**config.mk**
```make
export PLATFORM = ihp-sg13g2
export DESIGN_NAME = multicycle_datapath
export DESIGN_NICKNAME = d
export VERILOG_FILES = /design/src/rtl/multicycle_datapath_pkg.sv /design/src/rtl/riscv_regfile.sv /design/src/rtl/multicycle_datapath.sv
export SDC_FILE = /design/constraint.sdc
export NUM_CORES = 2
export LEC_CHECK = 0
export BUFFER_PORTS_ARGS = -buffer_cell sg13g2_buf_4
export CAP_MARGIN = 30
export CORE_ASPECT_RATIO = 1.75
export CORE_MARGIN = 25
export CORE_UTILIZATION = 42
export CTS_BUF_LIST = sg13g2_buf_4 sg13g2_buf_8
export DETAILED_ROUTE_END_ITERATION = 10
export PLACE_DENSITY = 0.72
export SLEW_MARGIN = 20
export SYNTH_ARGS = -nofsm -noshare
export SYNTH_HDL_FRONTEND = slang
export SYNTH_HIERARCHICAL = 1
export SYNTH_SLANG_ARGS = --single-unit
```
**constraint.sdc**
```tcl
create_clock -name clk -period 2.5 [get_ports clk]
set_input_delay 0.25 -clock clk [delete_from_list [all_inputs] [get_ports clk]]
set_output_delay 0.25 -clock clk [all_outputs]
set_load 0.02 [all_outputs]
```
**src/rtl/multicycle_datapath_pkg.sv**
```systemverilog
// Shared definitions for the multicycle RV32I-subset datapath: FSM states, opcode/funct
// encodings, ALU operations and the instruction class decoder.
package multicycle_datapath_pkg;

    localparam int unsigned NumRegs = 32;

    typedef enum logic [2:0] {
        StFetch,
        StDecode,
        StExec,
        StMem,
        StWb,
        StHalt
    } state_e;

    typedef enum logic [2:0] {
        AluAdd,
        AluSub,
        AluAnd,
        AluOr,
        AluSlt
    } alu_op_e;

    typedef enum logic [2:0] {
        ClsAlu,
        ClsLoad,
        ClsStore,
        ClsBranch,
        ClsHalt
    } instr_cls_e;

    localparam logic [6:0] OpcReg    = 7'b0110011;
    localparam logic [6:0] OpcImm    = 7'b0010011;
    localparam logic [6:0] OpcLoad   = 7'b0000011;
    localparam logic [6:0] OpcStore  = 7'b0100011;
    localparam logic [6:0] OpcBranch = 7'b1100011;
    localparam logic [6:0] OpcSystem = 7'b1110011;

    localparam logic [2:0] F3AddSub = 3'b000;
    localparam logic [2:0] F3Slt    = 3'b010;
    localparam logic [2:0] F3Or     = 3'b110;
    localparam logic [2:0] F3And    = 3'b111;
    localparam logic [2:0] F3Word   = 3'b010;
    localparam logic [2:0] F3Beq    = 3'b000;
    localparam logic [2:0] F3Bne    = 3'b001;

    localparam logic [6:0] F7Base = 7'b0000000;
    localparam logic [6:0] F7Alt  = 7'b0100000;

    typedef struct packed {
        instr_cls_e cls;
        alu_op_e    alu_op;
    } dec_t;

    // Anything not explicitly recognised (including ecall) classifies as ClsHalt.
    function automatic dec_t decode_instr(input logic [31:0] ir);
        dec_t d;
        d.cls    = ClsHalt;
        d.alu_op = AluAdd;
        case (ir[6:0])
            OpcReg: begin
                if (ir[31:25] == F7Base) begin
                    case (ir[14:12])
                        F3AddSub: begin d.cls = ClsAlu; d.alu_op = AluAdd; end
                        F3Slt:    begin d.cls = ClsAlu; d.alu_op = AluSlt; end
                        F3And:    begin d.cls = ClsAlu; d.alu_op = AluAnd; end
                        F3Or:     begin d.cls = ClsAlu; d.alu_op = AluOr;  end
                        default:  d.cls = ClsHalt;
                    endcase
                end else if (ir[31:25] == F7Alt && ir[14:12] == F3AddSub) begin
                    d.cls    = ClsAlu;
                    d.alu_op = AluSub;
                end
            end
            OpcImm:    if (ir[14:12] == F3AddSub) d.cls = ClsAlu;
            OpcLoad:   if (ir[14:12] == F3Word) d.cls = ClsLoad;
            OpcStore:  if (ir[14:12] == F3Word) d.cls = ClsStore;
            OpcBranch: if (ir[14:12] == F3Beq || ir[14:12] == F3Bne) d.cls = ClsBranch;
            default:   d.cls = ClsHalt;
        endcase
        return d;
    endfunction

endpackage

```
**src/rtl/riscv_regfile.sv**
```systemverilog
// 32 x XLEN register file: two combinational read ports, one synchronous write port.
// x0 reads as zero and ignores writes.
module riscv_regfile
    import multicycle_datapath_pkg::*;
#(
    parameter int unsigned XLEN = 32
) (
    input  logic            i_clk,
    input  logic            i_reset,
    input  logic [4:0]      i_raddr1,
    input  logic [4:0]      i_raddr2,
    output logic [XLEN-1:0] o_rdata1,
    output logic [XLEN-1:0] o_rdata2,
    input  logic            i_we,
    input  logic [4:0]      i_waddr,
    input  logic [XLEN-1:0] i_wdata
);

    logic [XLEN-1:0] r_regs [NumRegs];

    always_ff @(posedge i_clk) begin
        if (i_reset) begin
            for (int i = 0; i < NumRegs; i++) begin
                r_regs[i] <= '0;
            end
        end else if (i_we && i_waddr != 5'd0) begin
            r_regs[i_waddr] <= i_wdata;
        end
    end

    assign o_rdata1 = (i_raddr1 == 5'd0) ? '0 : r_regs[i_raddr1];
    assign o_rdata2 = (i_raddr2 == 5'd0) ? '0 : r_regs[i_raddr2];

endmodule

```
**src/rtl/multicycle_datapath.sv**
```systemverilog
// Multicycle RV32I-subset core (add/sub/and/or/slt/addi/lw/sw/beq/bne) on a single
// unified memory port; FETCH/DECODE/EXEC/MEM/WB/HALT sequencing.
module multicycle_datapath
    import multicycle_datapath_pkg::*;
#(
    parameter int unsigned     XLEN     = 32,
    parameter logic [XLEN-1:0] RESET_PC = '0
) (
    input  logic            clk,
    input  logic            reset,
    output logic            mem_req,
    output logic            mem_we,
    output logic [XLEN-1:0] mem_addr,
    output logic [XLEN-1:0] mem_wdata,
    input  logic            mem_ready,
    input  logic [XLEN-1:0] mem_rdata,
    output logic [XLEN-1:0] pc,
    output logic            retire,
    output logic            halt
);

    state_e          r_state, w_state_d;
    logic [31:0]     r_ir;
    logic [XLEN-1:0] r_pc, r_a, r_b, r_imm, r_alu, r_mdr;

    dec_t            w_dec;
    logic [XLEN-1:0] w_rs1_data, w_rs2_data, w_imm, w_op_b, w_alu_res, w_pc_next, w_wb_data;
    logic            w_taken, w_lt, w_req, w_we, w_retire, w_rf_we;
    logic [XLEN-1:0] w_addr;

    assign w_dec = decode_instr(r_ir);

    riscv_regfile #(
        .XLEN (XLEN)
    ) u_regfile (
        .i_clk    (clk),
        .i_reset  (reset),
        .i_raddr1 (r_ir[19:15]),
        .i_raddr2 (r_ir[24:20]),
        .o_rdata1 (w_rs1_data),
        .o_rdata2 (w_rs2_data),
        .i_we     (w_rf_we),
        .i_waddr  (r_ir[11:7]),
        .i_wdata  (w_wb_data)
    );

    always_comb begin
        w_imm = {{(XLEN-12){r_ir[31]}}, r_ir[31:20]};
        if (r_ir[6:0] == OpcStore) begin
            w_imm = {{(XLEN-12){r_ir[31]}}, r_ir[31:25], r_ir[11:7]};
        end else if (r_ir[6:0] == OpcBranch) begin
            w_imm = {{(XLEN-13){r_ir[31]}}, r_ir[31], r_ir[7], r_ir[30:25], r_ir[11:8], 1'b0};
        end
    end

    assign w_op_b = (r_ir[6:0] == OpcReg) ? r_b : r_imm;
    assign w_lt   = $signed(r_a) < $signed(w_op_b);

    always_comb begin
        w_alu_res = r_a + w_op_b;
        unique case (w_dec.alu_op)
            AluAdd:  w_alu_res = r_a + w_op_b;
            AluSub:  w_alu_res = r_a - w_op_b;
            AluAnd:  w_alu_res = r_a & w_op_b;
            AluOr:   w_alu_res = r_a | w_op_b;
            AluSlt:  w_alu_res = {{(XLEN-1){1'b0}}, w_lt};
            default: w_alu_res = r_a + w_op_b;
        endcase
    end

    assign w_taken   = (r_ir[14:12] == F3Bne) ? (r_a != r_b) : (r_a == r_b);
    assign w_pc_next = (r_state == StExec && w_dec.cls == ClsBranch && w_taken)
                     ? r_pc + r_imm : r_pc + XLEN'(4);
    assign w_wb_data = (w_dec.cls == ClsLoad) ? r_mdr : r_alu;
    assign w_rf_we   = (r_state == StWb) && !reset;

    always_comb begin
        w_state_d = r_state;
        w_req     = 1'b0;
        w_we      = 1'b0;
        w_addr    = r_pc;
        w_retire  = 1'b0;
        unique case (r_state)
            StFetch: begin
                w_req = 1'b1;
                if (mem_ready) w_state_d = StDecode;
            end
            StDecode: w_state_d = StExec;
            StExec: begin
                unique case (w_dec.cls)
                    ClsAlu:             w_state_d = StWb;
                    ClsLoad, ClsStore:  w_state_d = StMem;
                    ClsBranch: begin
                        w_state_d = StFetch;
                        w_retire  = 1'b1;
                    end
                    default:            w_state_d = StHalt;
                endcase
            end
            StMem: begin
                w_req  = 1'b1;
                w_we   = (w_dec.cls == ClsStore);
                w_addr = r_alu;
                if (mem_ready) begin
                    w_state_d = (w_dec.cls == ClsStore) ? StFetch : StWb;
                    w_retire  = (w_dec.cls == ClsStore);
                end
            end
            StWb: begin
                w_state_d = StFetch;
                w_retire  = 1'b1;
            end
            StHalt:  w_state_d = StHalt;
            default: w_state_d = StFetch;
        endcase
    end

    // r_a/r_b/r_imm/r_alu are held across MEM so address and store data stay stable in waits.
    always_ff @(posedge clk) begin
        if (reset) begin
            r_state <= StFetch;
            r_pc    <= RESET_PC;
            r_ir    <= '0;
            r_a     <= '0;
            r_b     <= '0;
            r_imm   <= '0;
            r_alu   <= '0;
            r_mdr   <= '0;
        end else begin
            r_state <= w_state_d;
            if (r_state == StFetch && mem_ready) r_ir <= mem_rdata[31:0];
            if (r_state == StDecode) begin
                r_a   <= w_rs1_data;
                r_b   <= w_rs2_data;
                r_imm <= w_imm;
            end
            if (r_state == StExec) r_alu <= w_alu_res;
            if (r_state == StMem && mem_ready) r_mdr <= mem_rdata;
            if (w_retire) r_pc <= w_pc_next;
        end
    end

    assign mem_req   = w_req & ~reset;
    assign mem_we    = w_we;
    assign mem_addr  = w_addr;
    assign mem_wdata = r_b;
    assign pc        = r_pc;
    assign retire    = w_retire & ~reset;
    assign halt      = (r_state == StHalt) & ~reset;

endmodule

```
==> results.cfg <==
[logic_synthesis]
syn_area_mm2 = 0.145
postSynthCellCount = 8304
synth_top_area_cell = dfrbpq_1
synth_area_leaders = dfrbpq_1 (41%), mux4_1 (11%), o21ai_1 (7.1%), nand2b_1 (6.2%), nand2_1 (5.3%)
synth_top_area_share_pct = 40.6
synth-seq-cells = 1200
syn_avg_cell_area_um2 = 17.5
synthDistinctLibCells = 40
synth_warnings = 4
ys.flop_type = dfrbpq_1
seq_area_frac_synth_pct = 40.6

[clocking]
htreeDepth = 5
cts_tree = done
cts_buffers = 191
cts_root_buf = buf_8
clkSlewWorstSetupHoldPaths_ns = 0.04
clock-sinks = 1200
clock_path_buffers = 4
clk_latency_ns = 0.47

[routing]
drc = 0
routed_wl_um = 402000
ant_nets = 0
drt-initial-drc-count = 7091
drt_pre_antenna_iters = 7
via_per_inst = 6.81
wl_metal2_um = 199000
vias = 72800
wl_metal4_um = 63300
route.metal3.wl_um = 139000
wl_per_cell_um = 37.6

[floorplan]
tap_cells = 0
die_w_um = 494
ioPinCount = 135
core_area_mm2 = 0.344
die_area_mm2 = 0.409
start_util_pct = 42.2
core.rowCount = 205
die_h_um = 827

[place]
detailed_place_hpwl_um = 323000
place_congestion = 0.570
io_buffers = 134

[setup_path]
path_depth = 22
path_delay_family = simple AND/OR/NAND/NOR gates
crit_type = flop to flop
cp-end-kind = flop
worst-path-buf-inv = 8
crit_fanout = 6
rr_worst_depth = 22
r2r_end = r_alu[17]
rrSetupSlack_ns = -0.48
max_stage_delay_ns = 0.27
critPathRequiredTime_ns = 2.85
critical_path.startpoint_type = flop
crit_top_cell = buf_2
reg2reg_from = r_ir[6]
arrival_ns = 3.33
slowest_stage = or4_1
cp-endpoint = r_alu[17]
worstSetupStartpoint = r_ir[6]
crit_chain = nand3b_1, buf_2, nor3_2, buf_8, buf_2, mux2_1, o21ai_1, buf_2, buf_1, buf_1, a221oi_1, or4_1, a221oi_1, buf_2, nor4_2, nor4_2, buf_1, a221oi_1, nor4_2, xor2_1, nand2_1, a21oi_2

[global_routing]
overflow = 0
grt_pass1_wl_um = 566000
grt_antenna_before_repair = 3
grt_max_degree = 9
track_usage_pct = 12.2
grt_pass1_vias = 67100

[sta]
setup_violations = 21
postLayoutSetupSlackWorst_ns = -0.479
holdWs_ns = 0.300
drv_fanout = 1
drv_slew = 0
tightest_slew_ns = 0.624
rsz0062_at_grt = true
fin_crit_ns = 2.98
hold_viol = 0
clock-skew-final_ns = 0.0238
fmax_ghz = 0.336
period_share_pct = 119
slew-limit-headroom_pct = 75.1

[hold_path]
hp-class = flop to flop

[finish]
seqCellArea_mm2 = 0.0588
multi_input_comb_area_mm2 = 0.0715
n_fill_cell = 19700
finish.utilization_pct = 47.9
areaGrowthSynthToFinish_pct = 13.5
fin_nets = 10700
drive_gt1_share_pct = 13.0

[power_and_ir_drop]
leakagePower_nw = 12100
p_total_w = 0.0421
irDropWorstVdd_uv = 9660
power.density_mw_per_mm2 = 256

[status]
status = finished, violations left
violations = fanout limit, setup timing

[job]
cap_violations = 0
[how the worst min path moves through the flow]
stage | start | to | slack, ns | cells after the start
after floorplan | r_ir[3] | r_ir[3] | 0.28 | 2
after global placement | r_mdr[4] | r_mdr[4] | 0.29 | 2
after detailed placement | r_mdr[5] | r_mdr[5] | 0.29 | 2
after CTS | reset | pc[21] | 0.003 | 3
after global routing | mem_rdata[30] | r_mdr[30] | 0.20 | 4
final | r_mdr[5] | r_mdr[5] | 0.30 | 2
[kinds of logic after synthesis]
family,count (synthesis),synth area share (%)
AND/OR/NAND/NOR,3260,19.5
AO/OA/AOI/OAI,1825,12.3
flip-flops,1200,40.6
buffers and inverters,1086,10.4
multiplexers,829,16.2
XOR/XNOR,102,1.02
other,2,0.0100
[cells in the final DEF, fill, tap and decap left out, drive strengths merged, types with 14 or more instances in the layout]
cell type	count
or2	48
dlygate4sd3	34
and3	14
and2	80
inv	80
nand2b	988
tiehi	1200
nand3	52
xor2	28
nor3	126
mux4	421
xnor2	74
nand4	22
dfrbpq	1200
buf	2148
a21o	67
nand2	1363
mux2	408
nor4	49
a21oi	314
nor2	323
a22oi	178
or3	19
o21ai	1138
a221oi	128
nor2b	147
[worst reg2reg max path: cells and delay by family, from the launching register on]
kind | cells | stage delay [ns]
AND/OR/NAND/NOR | 7 | 1.03
buffers and inverters | 8 | 0.91
AO/OA/AOI/OAI | 5 | 0.43
flip-flops | 1 | 0.18
multiplexers | 1 | 0.18
XOR/XNOR | 1 | 0.15
[per-stage QoR]
stage	TNS [ns]	cell area, um^2	setup WS (ns)	instances
2_1_floorplan	-0.255	154000	-0.0785	9502
3_3_place_gp	-12.12	157000	-0.396	10300
6_report	-6.95	165000	-0.479	10700
3_5_place_dp	-15.37	157000	-0.464	10300
4_1_cts	-4.52	164000	-0.324	10600
5_1_grt	-11.37	165000	-0.612	10700
[cell usage after synthesis, types with 128 or more instances]
library cell,count
dfrbpq_1,1200
o21ai_1,1138
nand2_1,1054
nand2b_1,985
buf_1,426
mux4_1,421
mux2_1,408
a21oi_1,310
nand2_2,309
nor2_1,295
buf_8,269
a22oi_1,178
buf_2,148
nor2b_1,145
a221oi_1,128
[cell type report]
cell class                      count  share of cell area [%]
Tie cell                         1200                    5.29
Clock buffer                      201                    2.88
Timing Repair Buffer             1981                    12.3
Inverter                           80                   0.268
Sequential cell                  1200                    35.7
Antenna cell                        6                  0.0199
Multi-Input combinational cell   6016                    43.5
[timing repair]
action	CTS	global route
setup buffers	69	72
endpoints found under the hold margin	66	1
pin swaps	83	80
setup endpoints to repair	53	59
hold buffers	33	1
gates resized for setup	82	89
[registers in the layout, summed over array words and instances, names as in the netlist]
signal	flops
mem_wdata	32
pc	32
r_a	32
r_alu	32
r_imm	13
r_ir	32
r_mdr	32
r_state	3
u_regfile/r_regs	992
[per-layer routing]
metal / track usage (%) / share of wire [%]
Metal2: 31.7 / 50
Metal5: 0.0141 / 0.17
Metal4: 4.37 / 16
Metal3: 14.9 / 34
[report_power, final]
| group | total [W] | switching (W) | internal (W) |
|---|---|---|---|
| logic | 0.00470 | 0.00244 | 0.00225 |
| registers | 0.0262 | 0.000117 | 0.0261 |
| clock network | 0.0112 | 0.00530 | 0.00594 |
Power figures use the tool's default switching activity.
